[src/rtl/kernel_conv_mac_pkg.sv]
// rtl/kernel_conv_mac_pkg.sv - shared constants and state encoding for the convolution engine
package kernel_conv_mac_pkg;

    localparam int KERN_TAPS = 7;
    localparam int KERN_SUM  = 222;
    localparam int PIX_W     = 8;
    localparam int COEF_W    = 8;

    typedef enum logic [1:0] {
        ST_ACCEPT = 2'd0,
        ST_MAC    = 2'd1,
        ST_NORM   = 2'd2,
        ST_OUT    = 2'd3
    } state_t;

endpackage

[src/rtl/kernel_conv_mac_if.sv]
// rtl/kernel_conv_mac_if.sv - sample input, kernel ROM and result output signals of the engine
interface kernel_conv_mac_if;
    import kernel_conv_mac_pkg::*;

    logic              in_sof;
    logic              in_valid;
    logic [PIX_W-1:0]  in_data;
    logic              in_ready;
    logic [2:0]        kern_addr;
    logic [COEF_W-1:0] kern_data;
    logic              out_valid;
    logic [PIX_W-1:0]  out_data;
    logic              out_ready;

    modport slave (
        input  in_sof, in_valid, in_data, kern_data, out_ready,
        output in_ready, kern_addr, out_valid, out_data
    );

    modport master (
        output in_sof, in_valid, in_data, kern_data, out_ready,
        input  in_ready, kern_addr, out_valid, out_data
    );

endinterface

[src/rtl/kernel_conv_mac_window.sv]
// rtl/kernel_conv_mac_window.sv - 7-sample shift window with fill tracking and start-of-frame restart
module kernel_conv_mac_window
    import kernel_conv_mac_pkg::*;
(
    input  logic                            clk,
    input  logic                            rst,
    input  logic                            shift_en,
    input  logic                            sof,
    input  logic [PIX_W-1:0]                din,
    output logic [KERN_TAPS-1:0][PIX_W-1:0] win,
    output logic                            full_next
);

    logic [2:0] fill;
    logic [2:0] fill_nxt;

    // A start-of-frame beat counts as the first sample; stale entries stay in win but are not yet "full".
    always_comb begin
        fill_nxt = fill;
        if (shift_en) begin
            if (sof)
                fill_nxt = 3'd1;
            else if (fill != 3'(KERN_TAPS))
                fill_nxt = fill + 3'd1;
        end
    end

    assign full_next = (fill_nxt == 3'(KERN_TAPS));

    always_ff @(posedge clk or posedge rst) begin
        if (rst) begin
            fill <= '0;
            win  <= '0;
        end else begin
            fill <= fill_nxt;
            if (shift_en) begin
                for (int k = 0; k < KERN_TAPS - 1; k++)
                    win[k] <= win[k+1];
                win[KERN_TAPS-1] <= din;
            end
        end
    end

endmodule

[src/rtl/kernel_conv_mac.sv]
// rtl/kernel_conv_mac.sv - 7-tap convolution with decimation, serial MAC and kernel-sum normalisation
module kernel_conv_mac
    import kernel_conv_mac_pkg::*;
#(
    parameter int DECIM      = 2,
    parameter int ACC_W      = 17,
    parameter int NORM_MUL   = 295,
    parameter int NORM_SHIFT = 16
) (
    input  logic             clk,
    input  logic             rst,
    kernel_conv_mac_if.slave bus
);

    localparam int PH_W = (DECIM > 1) ? $clog2(DECIM) : 1;
    localparam int SC_W = ACC_W + 9;

    state_t                          state;
    state_t                          state_nxt;
    logic [2:0]                      cnt;
    logic [ACC_W-1:0]                acc;
    logic [PH_W-1:0]                 phase;
    logic                            out_valid_q;
    logic [PIX_W-1:0]                out_data_q;
    logic [KERN_TAPS-1:0][PIX_W-1:0] win;
    logic                            full_next;
    logic                            accept;
    logic                            trigger;
    logic                            handshake;
    logic [2:0]                      tap_idx;
    logic [PIX_W-1:0]                tap_pix;
    logic [PIX_W+COEF_W-1:0]         prod;
    logic [SC_W-1:0]                 scaled;
    logic [SC_W-1:0]                 shifted;
    logic [PIX_W-1:0]                norm_pix;

    kernel_conv_mac_window u_window (
        .clk       (clk),
        .rst       (rst),
        .shift_en  (accept),
        .sof       (bus.in_sof),
        .din       (bus.in_data),
        .win       (win),
        .full_next (full_next)
    );

    assign bus.in_ready  = (state == ST_ACCEPT) && !rst;
    assign accept        = bus.in_valid && bus.in_ready;
    assign trigger       = accept && full_next && (phase == '0);
    assign handshake     = out_valid_q && bus.out_ready;
    assign bus.kern_addr = (state == ST_MAC && cnt != 3'd7) ? cnt : 3'd0;
    assign bus.out_valid = out_valid_q;
    assign bus.out_data  = out_data_q;

    // ROM data lags the address by one cycle, so cycle c multiplies coefficient c-1 with tap c-1.
    always_comb begin
        tap_idx = cnt - 3'd1;
        tap_pix = '0;
        for (int k = 0; k < KERN_TAPS; k++)
            if (tap_idx == 3'(k))
                tap_pix = win[k];
    end

    assign prod     = bus.kern_data * tap_pix;
    assign scaled   = SC_W'(acc) * SC_W'(NORM_MUL) + (SC_W'(1) << (NORM_SHIFT - 1));
    assign shifted  = scaled >> NORM_SHIFT;
    assign norm_pix = (shifted > SC_W'(255)) ? '1 : shifted[PIX_W-1:0];

    always_comb begin
        state_nxt = state;
        unique case (state)
            ST_ACCEPT: if (trigger)          state_nxt = ST_MAC;
            ST_MAC:    if (cnt == 3'd7)      state_nxt = ST_NORM;
            ST_NORM:                         state_nxt = ST_OUT;
            ST_OUT:    if (handshake)        state_nxt = ST_ACCEPT;
            default:                         state_nxt = ST_ACCEPT;
        endcase
    end

    always_ff @(posedge clk or posedge rst) begin
        if (rst)
            state <= ST_ACCEPT;
        else
            state <= state_nxt;
    end

    always_ff @(posedge clk or posedge rst) begin
        if (rst) begin
            cnt         <= '0;
            acc         <= '0;
            phase       <= '0;
            out_valid_q <= 1'b0;
            out_data_q  <= '0;
        end else begin
            if (accept) begin
                if (bus.in_sof)
                    phase <= '0;
                else if (full_next)
                    phase <= (phase == PH_W'(DECIM - 1)) ? '0 : phase + 1'b1;
            end
            unique case (state)
                ST_ACCEPT: begin
                    if (trigger) begin
                        cnt <= '0;
                        acc <= '0;
                    end
                end
                ST_MAC: begin
                    cnt <= cnt + 3'd1;
                    if (cnt != 3'd0)
                        acc <= acc + ACC_W'(prod);
                end
                ST_NORM: out_data_q <= norm_pix;
                // valid rises one cycle into OUT and drops on the cycle after the handshake
                ST_OUT:  out_valid_q <= !handshake;
                default: ;
            endcase
        end
    end

endmodule
[src/flat_wrapper.sv]
// flat-port wrapper written by rule: the top's interface ports become plain ports
module kernel_conv_mac_flat import kernel_conv_mac_pkg::*;
#(
    parameter int DECIM      = 2,
    parameter int ACC_W      = 17,
    parameter int NORM_MUL   = 295,
    parameter int NORM_SHIFT = 16
)
  (clk, rst, bus_in_sof, bus_in_valid, bus_in_data, bus_kern_data, bus_out_ready, bus_in_ready, bus_kern_addr, bus_out_valid, bus_out_data);
  kernel_conv_mac_if bus_i ();
  input  logic clk;
  input  logic rst;
  input wire logic [$bits(bus_i.in_sof)-1:0] bus_in_sof;
  input wire logic [$bits(bus_i.in_valid)-1:0] bus_in_valid;
  input wire logic [$bits(bus_i.in_data)-1:0] bus_in_data;
  input wire logic [$bits(bus_i.kern_data)-1:0] bus_kern_data;
  input wire logic [$bits(bus_i.out_ready)-1:0] bus_out_ready;
  output wire logic [$bits(bus_i.in_ready)-1:0] bus_in_ready;
  output wire logic [$bits(bus_i.kern_addr)-1:0] bus_kern_addr;
  output wire logic [$bits(bus_i.out_valid)-1:0] bus_out_valid;
  output wire logic [$bits(bus_i.out_data)-1:0] bus_out_data;
  assign bus_i.in_sof = bus_in_sof;
  assign bus_i.in_valid = bus_in_valid;
  assign bus_i.in_data = bus_in_data;
  assign bus_i.kern_data = bus_kern_data;
  assign bus_i.out_ready = bus_out_ready;
  assign bus_in_ready = bus_i.in_ready;
  assign bus_kern_addr = bus_i.kern_addr;
  assign bus_out_valid = bus_i.out_valid;
  assign bus_out_data = bus_i.out_data;
  kernel_conv_mac #(.DECIM(DECIM), .ACC_W(ACC_W), .NORM_MUL(NORM_MUL), .NORM_SHIFT(NORM_SHIFT)) u_core (.clk(clk), .rst(rst), .bus(bus_i));
endmodule
[config.mk]
export PLATFORM = ihp-sg13g2
export DESIGN_NAME = kernel_conv_mac_flat
export DESIGN_NICKNAME = d
export VERILOG_FILES = /design/src/rtl/kernel_conv_mac_pkg.sv /design/src/rtl/kernel_conv_mac_if.sv /design/src/rtl/kernel_conv_mac_window.sv /design/src/rtl/kernel_conv_mac.sv /design/src/flat_wrapper.sv
export SDC_FILE = /design/constraint.sdc
export NUM_CORES = 1
export LEC_CHECK = 0
export ABC_AREA = 1
export BUFFER_PORTS_ARGS = -buffer_cell sg13g2_buf_4
export CAP_MARGIN = 30
export CORE_MARGIN = 24
export CORE_UTILIZATION = 25
export DETAILED_ROUTE_END_ITERATION = 8
export SKIP_LAST_GASP = 1
export SLEW_MARGIN = 10
export SYNTH_ARGS = -nofsm -noshare
export SYNTH_HDL_FRONTEND = slang
export SYNTH_HIERARCHICAL = 1
export SYNTH_SLANG_ARGS = --single-unit
[constraint.sdc]
create_clock -name clk -period 2.7 [get_ports clk]
set_clock_uncertainty 0.05 [all_clocks]
set_input_delay 0.405 -clock clk [delete_from_list [all_inputs] [get_ports clk]]
set_output_delay 0.405 -clock clk [all_outputs]
set_load 0.02 [all_outputs]
[ihp-sg13g2_excerpts/config.mk]
# Excerpt of ihp-sg13g2/config.mk
# A value set with ?= is a default, which the design's own settings replace.
export DONT_USE_CELLS += \
sg13g2_lgcp_1 \
sg13g2_sighold \
sg13g2_slgcp_1 \
sg13g2_dfrbp_2
export CORE_MARGIN ?= 17.5
export PLACE_DENSITY ?= 0.65
export MIN_ROUTING_LAYER    ?= Metal2
export MAX_ROUTING_LAYER    ?= Metal5
[ihp-sg13g2_excerpts/tech.lef]
# Excerpt of ihp-sg13g2/lef/sg13g2_tech.lef
LAYER Metal1
  TYPE ROUTING ;
  DIRECTION HORIZONTAL ;
  PITCH 0.42 ;
  WIDTH 0.16 ;
END Metal1
LAYER Metal2
  TYPE ROUTING ;
  DIRECTION VERTICAL ;
  PITCH 0.48 ;
  WIDTH 0.20 ;
END Metal2
LAYER Metal3
  TYPE ROUTING ;
  DIRECTION HORIZONTAL ;
  PITCH 0.42 ;
  WIDTH 0.20 ;
END Metal3
LAYER Metal4
  TYPE ROUTING ;
  DIRECTION VERTICAL ;
  PITCH 0.48 ;
  WIDTH 0.20 ;
END Metal4
LAYER Metal5
  TYPE ROUTING ;
  DIRECTION HORIZONTAL ;
  PITCH 0.42 ;
  WIDTH 0.20 ;
END Metal5
# Excerpt of ihp-sg13g2/lef/sg13g2_stdcell.lef
SITE CoreSite
  CLASS CORE ;
  SIZE 0.48 BY 3.78 ;
END CoreSite
[ihp-sg13g2_excerpts/setRC.tcl]
# Excerpt of ihp-sg13g2/setRC.tcl
# kohm/um and pF/um, for estimates until the routed wires are extracted.
set_layer_rc -layer Metal2 -resistance 2.53519E-03 -capacitance 1.69121E-04
set_layer_rc -layer Metal3 -resistance 1.54329E-03 -capacitance 1.82832E-04
set_layer_rc -layer Metal4 -resistance 6.31424E-04 -capacitance 1.66454E-04
set_layer_rc -layer Metal5 -resistance 6.84051E-04 -capacitance 8.57431E-05
set_wire_rc -signal -resistance 2.07259E-03 -capacitance 1.73072E-04
set_wire_rc -clock -resistance 2.48603E-03 -capacitance 1.44812E-04
[ihp-sg13g2_excerpts/cells.lib]
/* Excerpt of the cell library that the flow read, with its values unchanged. It holds, for a
   selection of cell families, the type with the most total area after synthesis (run 1). Some cells
   of the worst setup path after synthesis (run 1) are included. Delay tables are given for some
   arcs of that path, cut to the rows and columns near its slews and loads. Where several tables fit
   an arc's edges, the slowest sets its delay; tables that set no delay on this path are left out.
   The other tables are samples, cut to their first index points. Everything else is left out. */
/* ihp-sg13g2/lib/sg13g2_stdcell_typ_1p20V_25C.lib */
library (sg13g2_stdcell_typ_1p20V_25C) {
  delay_model : table_lookup;
  capacitive_load_unit (1,pf);
  leakage_power_unit : "1pW";
  time_unit : "1ns";
  voltage_unit : "1V";
  input_threshold_pct_fall : 50;
  input_threshold_pct_rise : 50;
  nom_temperature : 25;
  nom_voltage : 1.2;
  output_threshold_pct_fall : 50;
  output_threshold_pct_rise : 50;
  slew_lower_threshold_pct_fall : 20;
  slew_lower_threshold_pct_rise : 20;
  slew_upper_threshold_pct_fall : 80;
  slew_upper_threshold_pct_rise : 80;
  operating_conditions (sg13g2_stdcell_typ_1p20V_25C) {
    process : 1;
    temperature : 25;
    voltage : 1.2;
  }
  lu_table_template (TIMING_DELAY_7x7ds1) {
    variable_1 : input_net_transition;
    variable_2 : total_output_net_capacitance;
  }
  power_lut_template (passive_POWER_7x1ds1) {
    variable_1 : input_transition_time;
  }
  cell (sg13g2_buf_8) {
    area : 23.5872;
    pin (X) {
      direction : "output";
      function : "A";
      timing () {
        related_pin : "A";
        timing_sense : positive_unate;
        timing_type : combinational;
        cell_fall (TIMING_DELAY_7x7ds1) {
          index_1 ("0.0186, 0.0966");
          index_2 ("0.001, 0.1872");
          values ( \
            "0.0630408, 0.128584", \
            "0.100198, 0.166951" \
          );
        }
      }
    }
    pin (A) {
      direction : "input";
      capacitance : 0.00856578;
      rise_capacitance : 0.00870885;
      fall_capacitance : 0.00842272;
    }
  }
  cell (sg13g2_dfrbpq_1) {
    area : 48.9888;
    cell_leakage_power : 510.516;
    pin (Q) {
      direction : "output";
      function : "IQ";
      timing () {
        related_pin : "CLK";
        timing_sense : non_unate;
        timing_type : rising_edge;
        cell_rise (TIMING_DELAY_7x7ds1) {
          index_1 ("0.0186, 0.0966");
          index_2 ("0.001, 0.0234");
          values ( \
            "0.156312, 0.221556", \
            "0.193883, 0.259702" \
          );
        }
      }
    }
    pin (CLK) {
      direction : "input";
      capacitance : 0.00276968;
      rise_capacitance : 0.00296935;
      fall_capacitance : 0.00253673;
      internal_power () {
        rise_power (passive_POWER_7x1ds1) {
          index_1 ("0.0186, 0.0966");
          values ( \
            "0.0110468, 0.0106605" \
          );
        }
      }
    }
    pin (D) {
      direction : "input";
      capacitance : 0.00141962;
      rise_capacitance : 0.00140953;
      fall_capacitance : 0.00142972;
    }
    pin (RESET_B) {
      direction : "input";
      capacitance : 0.00508666;
      rise_capacitance : 0.00509659;
      fall_capacitance : 0.00507838;
    }
    ff (IQ,IQN) {
      clear : "RESET_B'";
      clocked_on : "CLK";
      next_state : "D";
    }
  }
  cell (sg13g2_inv_2) {
    area : 7.2576;
    pin (Y) {
      direction : "output";
      function : "!(A)";
      timing () {
        related_pin : "A";
        timing_sense : negative_unate;
        timing_type : combinational;
        cell_fall (TIMING_DELAY_7x7ds1) {
          index_1 ("0.0966, 0.174, 0.3294");
          index_2 ("0.001, 0.0468");
          values ( \
            "0.0342181, 0.117249", \
            "0.0429622, 0.15119", \
            "0.0539328, 0.201876" \
          );
        }
      }
    }
    pin (A) {
      direction : "input";
      capacitance : 0.00567488;
      rise_capacitance : 0.0057764;
      fall_capacitance : 0.00557335;
    }
  }
  cell (sg13g2_nand2_1) {
    area : 7.2576;
    cell_leakage_power : 81.2456;
    pin (Y) {
      direction : "output";
      function : "!(A*B)";
      timing () {
        related_pin : "A";
        timing_sense : negative_unate;
        timing_type : combinational;
        cell_rise (TIMING_DELAY_7x7ds1) {
          index_1 ("0.0186, 0.0966, 0.174");
          index_2 ("0.001, 0.0234, 0.039");
          values ( \
            "0.022718, 0.0868603, 0.130096", \
            "0.0437056, 0.129513, 0.174291", \
            "0.0541793, 0.163308, 0.213434" \
          );
        }
      }
    }
    pin (A) {
      direction : "input";
      capacitance : 0.00288593;
      rise_capacitance : 0.00292764;
      fall_capacitance : 0.00284422;
    }
    pin (B) {
      direction : "input";
      capacitance : 0.00297812;
      rise_capacitance : 0.00309603;
      fall_capacitance : 0.0028602;
    }
  }
  cell (sg13g2_nor2_1) {
    area : 7.2576;
    pin (Y) {
      direction : "output";
      function : "!(A+B)";
      timing () {
        related_pin : "B";
        timing_sense : negative_unate;
        timing_type : combinational;
        cell_rise (TIMING_DELAY_7x7ds1) {
          index_1 ("0.0186, 0.0966");
          index_2 ("0.001, 0.0234");
          values ( \
            "0.0354437, 0.167884", \
            "0.0583183, 0.203188" \
          );
        }
      }
    }
    pin (A) {
      direction : "input";
      capacitance : 0.00304068;
      rise_capacitance : 0.00301218;
      fall_capacitance : 0.00306918;
    }
    pin (B) {
      direction : "input";
      capacitance : 0.00291906;
      rise_capacitance : 0.00299277;
      fall_capacitance : 0.00284534;
    }
  }
  cell (sg13g2_xnor2_1) {
    area : 14.5152;
    cell_leakage_power : 194.767;
    pin (Y) {
      direction : "output";
      function : "!(A^B)";
    }
    pin (A) {
      direction : "input";
      capacitance : 0.00562179;
      rise_capacitance : 0.00565498;
      fall_capacitance : 0.0055886;
    }
    pin (B) {
      direction : "input";
      capacitance : 0.00508831;
      rise_capacitance : 0.00510961;
      fall_capacitance : 0.00506701;
    }
  }
  cell (sg13g2_xor2_1) {
    area : 14.5152;
    pin (X) {
      direction : "output";
      function : "(A^B)";
      timing () {
        related_pin : "B";
        timing_sense : positive_unate;
        timing_type : combinational;
        when : "!A";
        cell_rise (TIMING_DELAY_7x7ds1) {
          index_1 ("0.0966, 0.174");
          index_2 ("0.001, 0.0234");
          values ( \
            "0.106176, 0.236836", \
            "0.127468, 0.258204" \
          );
        }
      }
    }
    pin (A) {
      direction : "input";
      capacitance : 0.00574527;
      rise_capacitance : 0.00581365;
      fall_capacitance : 0.00567688;
    }
    pin (B) {
      direction : "input";
      capacitance : 0.00513561;
      rise_capacitance : 0.00521677;
      fall_capacitance : 0.00505445;
    }
  }
}
======== The excerpt's cells in the synthesized netlist (run 1) ========
instances and area
  cell type                      number  total area (um^2)
  dfrbpq_1                       91      4458.0
  nand2_1                        274     1988.6
  xnor2_1                        121     1756.3
  xor2_1                         74      1074.1
  nor2_1                         146     1059.6
  buf_8                          9       212.3
  inv_2                          4       29.0
  types not in the excerpt (29)  711     6543.8
  total                          1430    17121.7

======== Cell delays on the worst setup path before layout (run 1) ========
Ideal clock, no wire load.
launch
  kind .................................... reg-to-reg
  launch clock arrival .................... 0.0000 ns
arc by arc
  cell type      arc       edge in and out  input slew (ns)  output load (pF)  arc delay (ns)
  dfrbpq_1       CLK -> Q  rise -> rise     0.0000           0.0087            0.1698
  buf_8          A -> X    rise -> rise     0.0467           0.0350            0.0829
  nand2_2        B -> Y    rise -> fall     0.0320           0.0139            0.0664
  nor2_2         B -> Y    fall -> rise     0.0557           0.0266            0.1250
  inv_2          A -> Y    rise -> fall     0.1290           0.0087            0.0536
  nor2b_2        A -> Y    fall -> rise     0.0375           0.0058            0.0502
  nor3_2         B -> Y    rise -> fall     0.0451           0.0055            0.0410
  nor2b_2        B_N -> Y  fall -> fall     0.0348           0.0084            0.0874
  buf_8          A -> X    fall -> fall     0.0313           0.0227            0.0767
  nor2_1         B -> Y    fall -> rise     0.0245           0.0082            0.0800
  xnor2_1        B -> Y    rise -> rise     0.0874           0.0083            0.1187
  xor2_1         B -> X    rise -> rise     0.1064           0.0080            0.1494
  (+7 left out)  --        --               --               --                --
  nand2_2        B -> Y    rise -> fall     0.1177           0.0113            0.0874
  nand3_1        A -> Y    fall -> rise     0.0554           0.0088            0.0622
  nand3_1        A -> Y    rise -> fall     0.0643           0.0083            0.1057
  nand2_2        A -> Y    fall -> rise     0.0981           0.0114            0.0597
  nand2_2        A -> Y    rise -> fall     0.0479           0.0112            0.0597
  nand2_2        A -> Y    fall -> rise     0.0536           0.0057            0.0366
  nand2_2        A -> Y    rise -> fall     0.0371           0.0083            0.0497
  nand2_2        A -> Y    fall -> rise     0.0404           0.0058            0.0333
  nand2_1        A -> Y    rise -> fall     0.0293           0.0028            0.0412
  nand2_1        A -> Y    fall -> rise     0.0319           0.0029            0.0321
  nand3_1        A -> Y    rise -> fall     0.0280           0.0028            0.0583
  nand2_1        A -> Y    fall -> rise     0.0523           0.0014            0.0331
end of the path
  arrival ................................. 2.7364 ns
  required time ........................... 2.5327 ns
  setup slack ............................. -0.2037 ns

==> metrics.md, run 1 <==
| Metric | Value |
|---|---|
| Status | `finished with violations` |
| Failing checks | `max-fanout violations, negative setup slack` |
| Yosys Warn Count | `5` |
| Seq/Total Area, Yosys | `0.260` |
| Vias in the first global route | `~10,000` |
| Slew Viols, Final | `0` |
| Max transition margin | `0.838` |
| Post-DP HPWL | `between 20 and 30 mm` |
| Routed Antenna Nets | `0` |
| Num CTS Buffers | `17` |
| TritonCTS clock tree | `done` |
| Yosys reg bits | `91` |
| Avg Inst Size Synth | `12.0 µm²` |
| N_taps | `0` |
| Tmin final | `~3.2 ns` |
| # DRC | `0` |
| DIE HEIGHT | `about 310 µm` |
| Worst Path Class, Setup | `reg -> reg` |
| RSZ-0062 raised after global routing | `true` |
| Htree depth | `4` |
| I/O pin cnt | `34` |
| Worst-path clk slew | `around 0.030 ns` |
| Clock Tree Root | `buf_8` |
| Post-Synthesis Cells | `approximately 1,400` |
| Clk Latency, worst-skew pair | `between 0.3 and 0.4 ns` |
| DR WL/cell | `roughly 18 µm` |
| Placed cells | `about 1,900` |
| Share of layout cells above drive strength 1 | `0.132` |
| Final Hold Fails | `0` |
| Max-cap viol count | `0` |
| First-pass GRT wire length | `around 59 mm` |
| Cell Rows | `68` |
| Most used cell along the critical path | `buf_1` |
| Total Routed Length | `between 30 and 40 mm` |
| Final non-filler cell total | `roughly 2,100` |
| Crit path max fanout | `6` |
| Final setup TNS | `-4.48 ns` |
| Critical-path top delay cell | `dfrbpq_2` |
| Final worst slack | `-0.546 ns` |
| Grt total ovfl | `0` |
| First drt pass iteration count | `5` |
| GRT Overall Usage | `0.0493` |
| Antenna violations before repair | `0` |
| Count of cell types in the netlist | `36` |
| Mapped Nets | `between 1,000 and 1,500` |
| Clock Sinks | `about 90` |
| CP Launch Type | `flip-flop` |
| Critical path arrival | `between 3 and 4 ns` |
| Setup-failing EPs final | `18` |
| Layout Nets | `2,080` |
| CP max stage delay | `about 0.2 ns` |
| Max Fclk | `308 MHz` |
| CP Capture Type | `flip-flop` |
| N_diodes | `0` |
| Gpl congestion | `0.478` |
| Max-fanout violation count | `1` |
| Vias/cell | `between 5 and 6` |
| Layout area overhead | `34.8%` |
| Final Cycle Share | `1.20` |
| Die width | `roughly 310 µm` |
| Starting Density | `0.255` |
| Core Area | `between 0.06 and 0.07 mm²` |
| Largest net degree at the start of global routing | `17` |
| Most used DFF post-synth | `dfrbpq_1` |
| CP required | `about 2.8 ns` |
| Starting DRC count in detailed routing | `about 430` |
| Mapped Area | `~0.017 mm²` |
| Die area | `0.0959 mm²` |
| DR vias | `~11,000` |
| I/O Buffers | `33` |
| Worst-Margin Slew | `approximately 0.4 ns` |
| HP Class | `in -> reg` |
| Clock Tree Buf Depth | `2` |
flip-flops by register name, indices dropped and copies added, names as in the netlist:
name / flops
u_core/bus.out_data: 8
u_core/state: 2
u_core/u_window/win: 56
u_core/phase: 1
u_core/cnt: 3
u_core/u_window/fill: 3
u_core/bus.out_valid: 1
u_core/acc: 17
layout make-up:
class / count / area (µm²)
clock buffer: 17 / 749
clock inverter: 5 / 27.2
fill: 4538 / 44200
inverter: 162 / 940
multi-input combinational: 1136 / 11600
sequential: 91 / 4470
timing repair buffer: 651 / 5270
routing by layer:
layer	share of wire	wire, µm	track usage
Metal2	0.54	19800	0.121
Metal3	0.42	15300	0.0784
Metal4	0.042	1540	0.00175
Metal5	0	0	0
logic make-up (layout without fill, tap and decap cells):
group,Yosys count,after routing,share of synthesized area
buffers and inverters,203,835,0.0842
flip-flops,91,91,0.260
AND/OR/NAND/NOR,710,710,0.341
multiplexers,42,42,0.0445
XOR/XNOR,195,195,0.165
AO/OA/AOI/OAI,189,189,0.105
through the flow:
stage                     hold slack [ns]  utilization  setup slack (ns)  cell area (µm²)
after global placement              0.239        0.311            -0.504            20900
after detailed placement            0.244        0.311            -0.614            20900
after CTS                           0.140        0.336            -0.418            22600
after global routing                0.131        0.343            -0.902            23100
final                               0.201        0.343            -0.546            23100
after floorplan                     0.226            -            -0.192            17200
cells in the mapped netlist (7+ instances only):
library cell  count  area, µm²
inv_1           155        844
mux2_1           42        762
a21o_1           11        140
nand3b_1          7       88.9
a21oi_1          79        717
and2_1           27        245
nand2_2          27        294
nor2b_1          54        490
nand2b_1         29        263
xnor2_1         121       1760
nand3_1          98        889
buf_8             9        212
nand2_1         274       1990
nor3_1           21        191
nor2_2           11        120
buf_1            19        138
nor2_1          146       1060
xor2_1           74       1070
o21ai_1          78        708
a22oi_1          20        217
dfrbpq_1         91       4460
worst max-delay path: cells and delay by family, from the launching register on:
family          cells  cell delay, ns
simple gates       11            0.72
compound gates      2            0.21
flops               1            0.20
xor+xnor            7            1.10
buf+inv            11            0.82
final timing paths:
check / from / end / cells after the start / slack, ns
worst max-delay path: u_core/cnt[0] / u_core/acc[16] / 31 / -0.55
worst min-delay path: bus_in_sof / u_core/phase / 2 / 0.20
worst max register to register: u_core/cnt[0] / u_core/acc[16] / 31 / -0.55
worst min register to register: u_core/bus.out_data[0] / u_core/bus.out_data[0] / 2 / 0.25
max in group asynchronous: rst / u_core/bus.out_data[6] / 4 / 1.50
min in group asynchronous: rst / u_core/u_window/fill[0] / 2 / 0.36
repair_timing:
| action | CTS | global route |
|---|---|---|
| setup endpoints to repair | 18 | 21 |
| setup buffers | 90 | 49 |
| pin swaps | 68 | 115 |
| resized for setup | 55 | 87 |
| hold buffers | 0 | 0 |
cells in the final DEF (no fill, tap or decap):
cell	instances
buf_1	565
nand2_1	225
inv_1	151
nor2_1	123
xnor2_1	121
nand3_1	98
dfrbpq_1	82
o21ai_1	78
nand2_2	76
xor2_1	74
a21oi_1	68
nor2b_1	44
buf_4	42
mux2_1	42
nor2_2	34
buf_2	33
nand2b_1	28
and2_1	27
a22oi_1	20
nor3_1	17
buf_16	16
nor2b_2	13
buf_8	12
a21oi_2	12
a21o_1	11
inv_2	10
dfrbpq_2	9
nand3b_1	7
nor3_2	6
inv_4	5
or2_1	3
nand2b_2	2
nand4_1	2
nor4_1	2
inv_8	1
or4_1	1
and3_1	1
nor4_2	1
Power of run 1 is not shown: default switching activity piles up to over one toggle a cycle in this logic, so the estimate is an artifact.
==> run 2: changes to the inputs <==
--- a/config.mk
+++ b/config.mk
@@ -11,8 +11,6 @@
 export CORE_MARGIN = 24
 export CORE_UTILIZATION = 25
 export DETAILED_ROUTE_END_ITERATION = 8
-export SKIP_LAST_GASP = 1
-export SLEW_MARGIN = 10
 export SYNTH_ARGS = -nofsm -noshare
 export SYNTH_HDL_FRONTEND = slang
 export SYNTH_HIERARCHICAL = 1
==> run 2 against run 1 <==
  * The flow still finishes with violations (max-fanout violations, negative setup slack)
  * Sequential cell count did not move
  * Hold slack about the same
  * Sequential share of layout area shrank 0.082 points
  * Register-to-register slack about the same
  * Count of clock-buffer cells in the layout is the same
  * Utilization up 0.15 points
  * Global-route usage unchanged
  * Fmax decreased by 0.14%
  * Non-clock buffer count is 10 higher
  * Critical path depth grew 7
==> metrics.md, run 2 (same netlist as run 1, synthesis figures left out) <==
| Metric | Value |
|---|---|
| Most common cell after layout, fill and taps aside | `buf_1` |
| Die area | `0.0959 mm² (unchanged)` |
| CP Launch Type | `flip-flop` |
| Final Cycle Share | `1.20 (+0.00174)` |
| Final hold slack | `0.201 ns (-0.0000880 ns)` |
| Top sig layer | `Metal5` |
| First-pass GRT wire length | `59.1 mm (unchanged)` |
| Most used cell along the critical path | `nand2_2` |
| CP required | `2.83 ns (about the same)` |
| GRT Overall Usage | `0.0493 (unchanged)` |
| Worst path top cell family by delay | `simple AND/OR/NAND/NOR gates` |
| TritonCTS clock tree | `done` |
| Post-DP HPWL | `29.6 mm (unchanged)` |
| Vias in the first global route | `10,300 (+0.0097%)` |
| Worst-Margin Slew | `0.423 ns (+0.0169 ns)` |
| Max Fclk | `308 MHz (-0.14%)` |
| Fill count | `4,518 (-0.44%)` |
| HP Class | `in -> reg` |
| N_diodes | `0 (unchanged)` |
| DIE HEIGHT | `310 µm (unchanged)` |
| Clock Sinks | `91 (unchanged)` |
| Worst Path Class, Setup | `reg -> reg` |
| Vias/cell | `5.17 (+0.17%)` |
| DR WL/cell | `18.0 µm (+1.1%)` |
| Max transition margin | `0.831 (-0.00674)` |
| Htree depth | `4 (unchanged)` |
| Commonest cells after routing, fill and taps aside | `buf_1 (566), nand2_1 (219), inv_1 (151)` |
| Largest net degree at the start of global routing | `17 (unchanged)` |
| Finished Core Util | `0.345 (+0.00146)` |
| Layout Nets | `2,090 (+0.48%)` |
| Total Routed Length | `37.2 mm (+1.6%)` |
| CP Capture Type | `flip-flop` |
| Crit path max fanout | `6 (unchanged)` |
| Setup-failing EPs final | `18 (unchanged)` |
| Slew Viols, Final | `0 (unchanged)` |
| Die width | `310 µm (unchanged)` |
| Starting Density | `0.255 (unchanged)` |
| Antenna violations before repair | `0 (unchanged)` |
| N_taps | `0 (unchanged)` |
| Critical-path top delay cell | `dfrbpq_2` |
| I/O pin cnt | `34 (unchanged)` |
| Tmin final | `3.25 ns (+0.00470 ns)` |
| # DRC | `0 (unchanged)` |
| Final worst slack | `-0.550 ns (-0.00470 ns)` |
| Max-fanout violation count | `1 (unchanged)` |
| Routed Antenna Nets | `0 (unchanged)` |
| Worst-path clk slew | `0.03 ns (about the same)` |
| Share of layout cells above drive strength 1 | `0.139 (+0.00709)` |
| Metal3 WL | `15.4 mm (about the same)` |
| Reg2reg setup slack | `-0.55 ns (about the same)` |
| RSZ-0062 raised after global routing | `true` |
| Largest Register | `u_core/u_window/win` |
| Layout area overhead | `35.3%` |
| Gpl congestion | `0.478 (unchanged)` |
| Status | `finished with violations` |
| Num CTS Buffers | `17 (unchanged)` |
| Clock Tree Buf Depth | `2 (unchanged)` |
| DR vias | `10,700 (+0.66%)` |
| Starting DRC count in detailed routing | `472 (+9.3%)` |
| Metal4 routed WL | `1.76 mm (+14%)` |
| First drt pass iteration count | `5 (unchanged)` |
| Cell Rows | `68 (unchanged)` |
| Final Hold Fails | `0 (unchanged)` |
| Max-cap viol count | `0 (unchanged)` |
| Grt total ovfl | `0 (unchanged)` |
| I/O Buffers | `33 (unchanged)` |
| CP max stage delay | `0.20 ns (about the same)` |
| Core Area | `0.0672 mm² (unchanged)` |
| Largest register FFs | `56 (unchanged)` |
| Buf/Inv on CP | `4 (-7)` |
| WL Metal2 | `20.1 mm (+1.6%)` |
| Clock Tree Root | `buf_8` |
| Failing checks | `max-fanout violations, negative setup slack` |
| Critical path arrival | `3.38 ns (about the same)` |
| Clk Latency, worst-skew pair | `0.32 ns (about the same)` |
[run 2: cell types whose count changed in the layout (fill, tap and decap cells not counted), sizes merged]
| cell | change |
|---|---|
| buf | +10 |
[run 2: layout make-up]
cell class / count / area, µm² / share of cell area
clock inverters: 5 / 27.2 / 0.00117
repair buffers: 661 / 5340 / 0.231
flip-flops and latches: 91 / 4470 / 0.193
inverters: 162 / 940 / 0.0406
multi-input cells: 1136 / 11600 / 0.502
clock buffers: 17 / 749 / 0.0323
[run 2: timing repair]
| action | 4_1_cts | 5_1_grt |
|---|---|---|
| cloned | 0 | 0 |
| endpoints found under the setup margin | 18 | 21 |
| resized for setup | 58 | 98 |
| pin swaps | 68 | 109 |
| endpoints found under the hold margin | 0 | 0 |
| hold buffers | 0 | 0 |
| setup buffers | 90 | 44 |
[run 2: worst paths after layout]
check / from / to / depth (start not counted)
max in group asynchronous: rst / u_core/bus.out_data[6] / 4
max: u_core/cnt[1] / u_core/acc[16] / 38
min reg2reg: u_core/bus.out_data[0] / u_core/bus.out_data[0] / 2
max reg2reg: u_core/cnt[1] / u_core/acc[16] / 38
min: bus_in_sof / u_core/phase / 2
min in group asynchronous: rst / u_core/u_window/fill[0] / 2
[run 2: routing by layer]
layer	vias to the layer above	track usage
Metal1	5891	-
Metal2	4540	0.121
Metal4	4	0.00175
Metal5	-	0
Metal3	271	0.0784
[run 2: through the flow]
step / setup TNS, ns / setup slack, ns / cells / instance area (µm²)
after detailed placement: -5.26 / -0.614 / 1933 / 20900
final: -4.62 / -0.550 / 2072 / 23200
after global routing: -10.68 / -0.907 / 2072 / 23200
after global placement: -3.72 / -0.504 / 1933 / 20900
after CTS: -3.61 / -0.418 / 2042 / 22600
after floorplan: -0.522 / -0.192 / 1430 / 17200
Power of run 2 is left out for the same reason.
==> run 3: changes to the inputs <==
==> constraint.sdc (replaced) <==
create_clock -name clk -period 2.7 [get_ports clk]
set_clock_uncertainty 0.05 [all_clocks]
set_input_delay 0.27 -clock clk [delete_from_list [all_inputs] [get_ports clk]]
set_output_delay 0.27 -clock clk [all_outputs]
set_load 0.02 [all_outputs]
==> run 3 against run 2 <==
  * The flow still finishes with violations (max-fanout violations, negative setup slack)
  * Setup slack worse by 0.0053 ns
  * Critical path depth down 4
  * Register-to-register slack about the same
  * Die area unchanged
  * Largest cell class unchanged
==> metrics.md, run 3 (same netlist as run 1, synthesis figures left out) <==
| Metric | Value |
|---|---|
| Clock Tree Buf Depth | `2 (unchanged)` |
| Vias in the first global route | `10,500 (+2.4%)` |
| Metal3 WL | `15.7 mm (+1.9%)` |
| Final Hold Fails | `0 (unchanged)` |
| Most common cell after layout, fill and taps aside | `buf_1` |
| Worst Path Class, Setup | `reg -> reg` |
| RSZ-0062 raised after global routing | `true` |
| Largest net degree at the start of global routing | `17 (unchanged)` |
| Largest Register | `u_core/u_window/win` |
| CP max stage delay | `0.23 ns (+0.03 ns)` |
| Largest register FFs | `56 (unchanged)` |
| N_diodes | `0 (unchanged)` |
| Commonest cells after routing, fill and taps aside | `buf_1 (588), nand2_1 (222), inv_1 (148)` |
| Grt total ovfl | `0 (unchanged)` |
| TritonCTS clock tree | `done` |
| Hold Crit Depth | `3 (+1)` |
| Hold Path Origin | `bus_in_data[4]` |
| Antenna violations before repair | `0 (unchanged)` |
| Final non-filler cell total | `2,084 (+0.58%)` |
| Max transition margin | `0.845 (+0.0133)` |
| DR vias | `10,900 (+1.6%)` |
| Reg2Reg Depth | `34 (-11%)` |
| WL Metal2 | `20.1 mm (+0.19%)` |
| Starting Density | `0.255 (unchanged)` |
| Htree depth | `4 (unchanged)` |
| Post-placement cell area | `0.0209 mm² (-0.16%)` |
| Placed cells | `1,929 (-0.21%)` |
| I/O Buffers | `33 (unchanged)` |
| Gpl congestion | `0.474 (-0.90%)` |
| First-pass GRT wire length | `60.2 mm (+1.9%)` |
| Tmin final | `3.26 ns (+0.00529 ns)` |
| Max-fanout violation count | `1 (unchanged)` |
| # DRC | `0 (unchanged)` |
| Total Routed Length | `38.0 mm (+2.1%)` |
| Final Cycle Share | `1.21 (+0.00196)` |
| Core Area | `0.0672 mm² (unchanged)` |
| Critical-path top delay cell | `dfrbpq_2` |
| Crit path max fanout | `5 (-1)` |
| N_taps | `0 (unchanged)` |
| Clock Tree Root | `buf_8` |
| Finished Core Util | `0.346 (+0.00184)` |
| Fill count | `4,499 (-0.42%)` |
| CP Capture Type | `flip-flop` |
| Metal4 routed WL | `2.25 mm (+28%)` |
| Critical path arrival | `3.38 ns (about the same)` |
| Vias/cell | `5.22 (+1.0%)` |
| Num CTS Buffers | `17 (unchanged)` |
| Post-DP HPWL | `29.8 mm (+0.64%)` |
| Most used cell along the critical path | `nand2_2` |
| Routed Antenna Nets | `0 (unchanged)` |
| Cell area after layout | `0.0233 mm² (+0.53%)` |
| Hold Path Sink | `u_core/u_window/win[52]` |
| Max Fclk | `307 MHz (-0.16%)` |
| Layout Nets | `2,102 (+0.57%)` |
| Clk Latency, worst-skew pair | `0.32 ns (about the same)` |
| Die width | `310 µm (unchanged)` |
| Worst-path clk slew | `0.03 ns (about the same)` |
| Clock Sinks | `91 (unchanged)` |
| Cell Rows | `68 (unchanged)` |
| CP Launch Type | `flip-flop` |
| HP Class | `in -> reg` |
| RR Startpoint | `u_core/cnt[0]` |
| Final worst slack | `-0.556 ns (-0.00528 ns)` |
| Status | `finished with violations` |
| Slew Viols, Final | `0 (unchanged)` |
| Die area | `0.0959 mm² (unchanged)` |
| Capturing point of the worst reg2reg path | `u_core/acc[16]` |
| Layout area overhead | `36.0%` |
| Setup-failing EPs final | `19 (+1)` |
| Reg2reg setup slack | `-0.56 ns (about the same)` |
| GRT Overall Usage | `0.0505 (+0.00121)` |
| Max-cap viol count | `0 (unchanged)` |
| DR WL/cell | `18.2 µm (+1.5%)` |
| Worst-Margin Slew | `0.389 ns (-0.0334 ns)` |
| CP required | `2.83 ns (about the same)` |
| Failing checks | `max-fanout violations, negative setup slack` |
| DIE HEIGHT | `310 µm (unchanged)` |
| First drt pass iteration count | `4 (-1)` |
| I/O pin cnt | `34 (unchanged)` |
| Share of layout cells above drive strength 1 | `0.133 (-0.00608)` |
| Starting DRC count in detailed routing | `484 (+2.5%)` |
run 3: layout make-up:
| cell class | count | area, µm² | share of cell area |
|---|---|---|---|
| clock buffers | 17 | 749 | 0.0322 |
| clock inverters | 5 | 27.2 | 0.00117 |
| inverters | 162 | 949 | 0.0407 |
| multi-input cells | 1136 | 11600 | 0.499 |
| flip-flops and latches | 91 | 4480 | 0.192 |
| repair buffers | 673 | 5470 | 0.235 |
run 3: worst max-delay path, delay by kind of cell, from the launching register on:
kind / cells / cell delay (ns)
buf+inv: 5 / 0.36
flops: 1 / 0.23
simple gates: 24 / 1.82
xor+xnor: 5 / 0.64
run 3: stage by stage:
step	setup TNS, ns	hold WS [ns]	worst slack (ns)
after floorplan	-0.522	0.226	-0.192
after global placement	-3.21	0.239	-0.459
after detailed placement	-4.95	0.242	-0.587
after CTS	-4.32	0.0299	-0.493
after global routing	-12.29	0.00330	-0.993
final	-5.52	0.0698	-0.556
run 3: repair_timing:
action	CTS	global route
endpoints found under the setup margin	18	20
setup buffers	94	81
gates resized for setup	51	99
hold buffers	0	1
pin swaps	61	116
endpoints found under the hold margin	0	1
run 3: routing by layer:
layer | track usage | vias to the layer above | share of wire
Metal5 | 0 | - | 0.00050
Metal4 | 0.00319 | 2 | 0.059
Metal3 | 0.0801 | 302 | 0.41
Metal2 | 0.123 | 4645 | 0.53
Metal1 | - | 5927 | -
run 3: how the worst max path moves through the flow:
stage / slack, ns / depth (start not counted) / start / endpoint
6_report: -0.56 / 34 / u_core/cnt[0] / u_core/acc[16]
5_1_grt: -0.99 / 41 / u_core/cnt[0] / u_core/acc[16]
4_1_cts: -0.49 / 31 / u_core/cnt[0] / u_core/acc[16]
3_5_place_dp: -0.59 / 37 / u_core/cnt[0] / u_core/acc[16]
3_3_place_gp: -0.46 / 37 / u_core/cnt[2] / u_core/acc[16]
2_1_floorplan: -0.19 / 32 / u_core/cnt[1] / u_core/acc[15]
Power of run 3 is left out for the same reason.
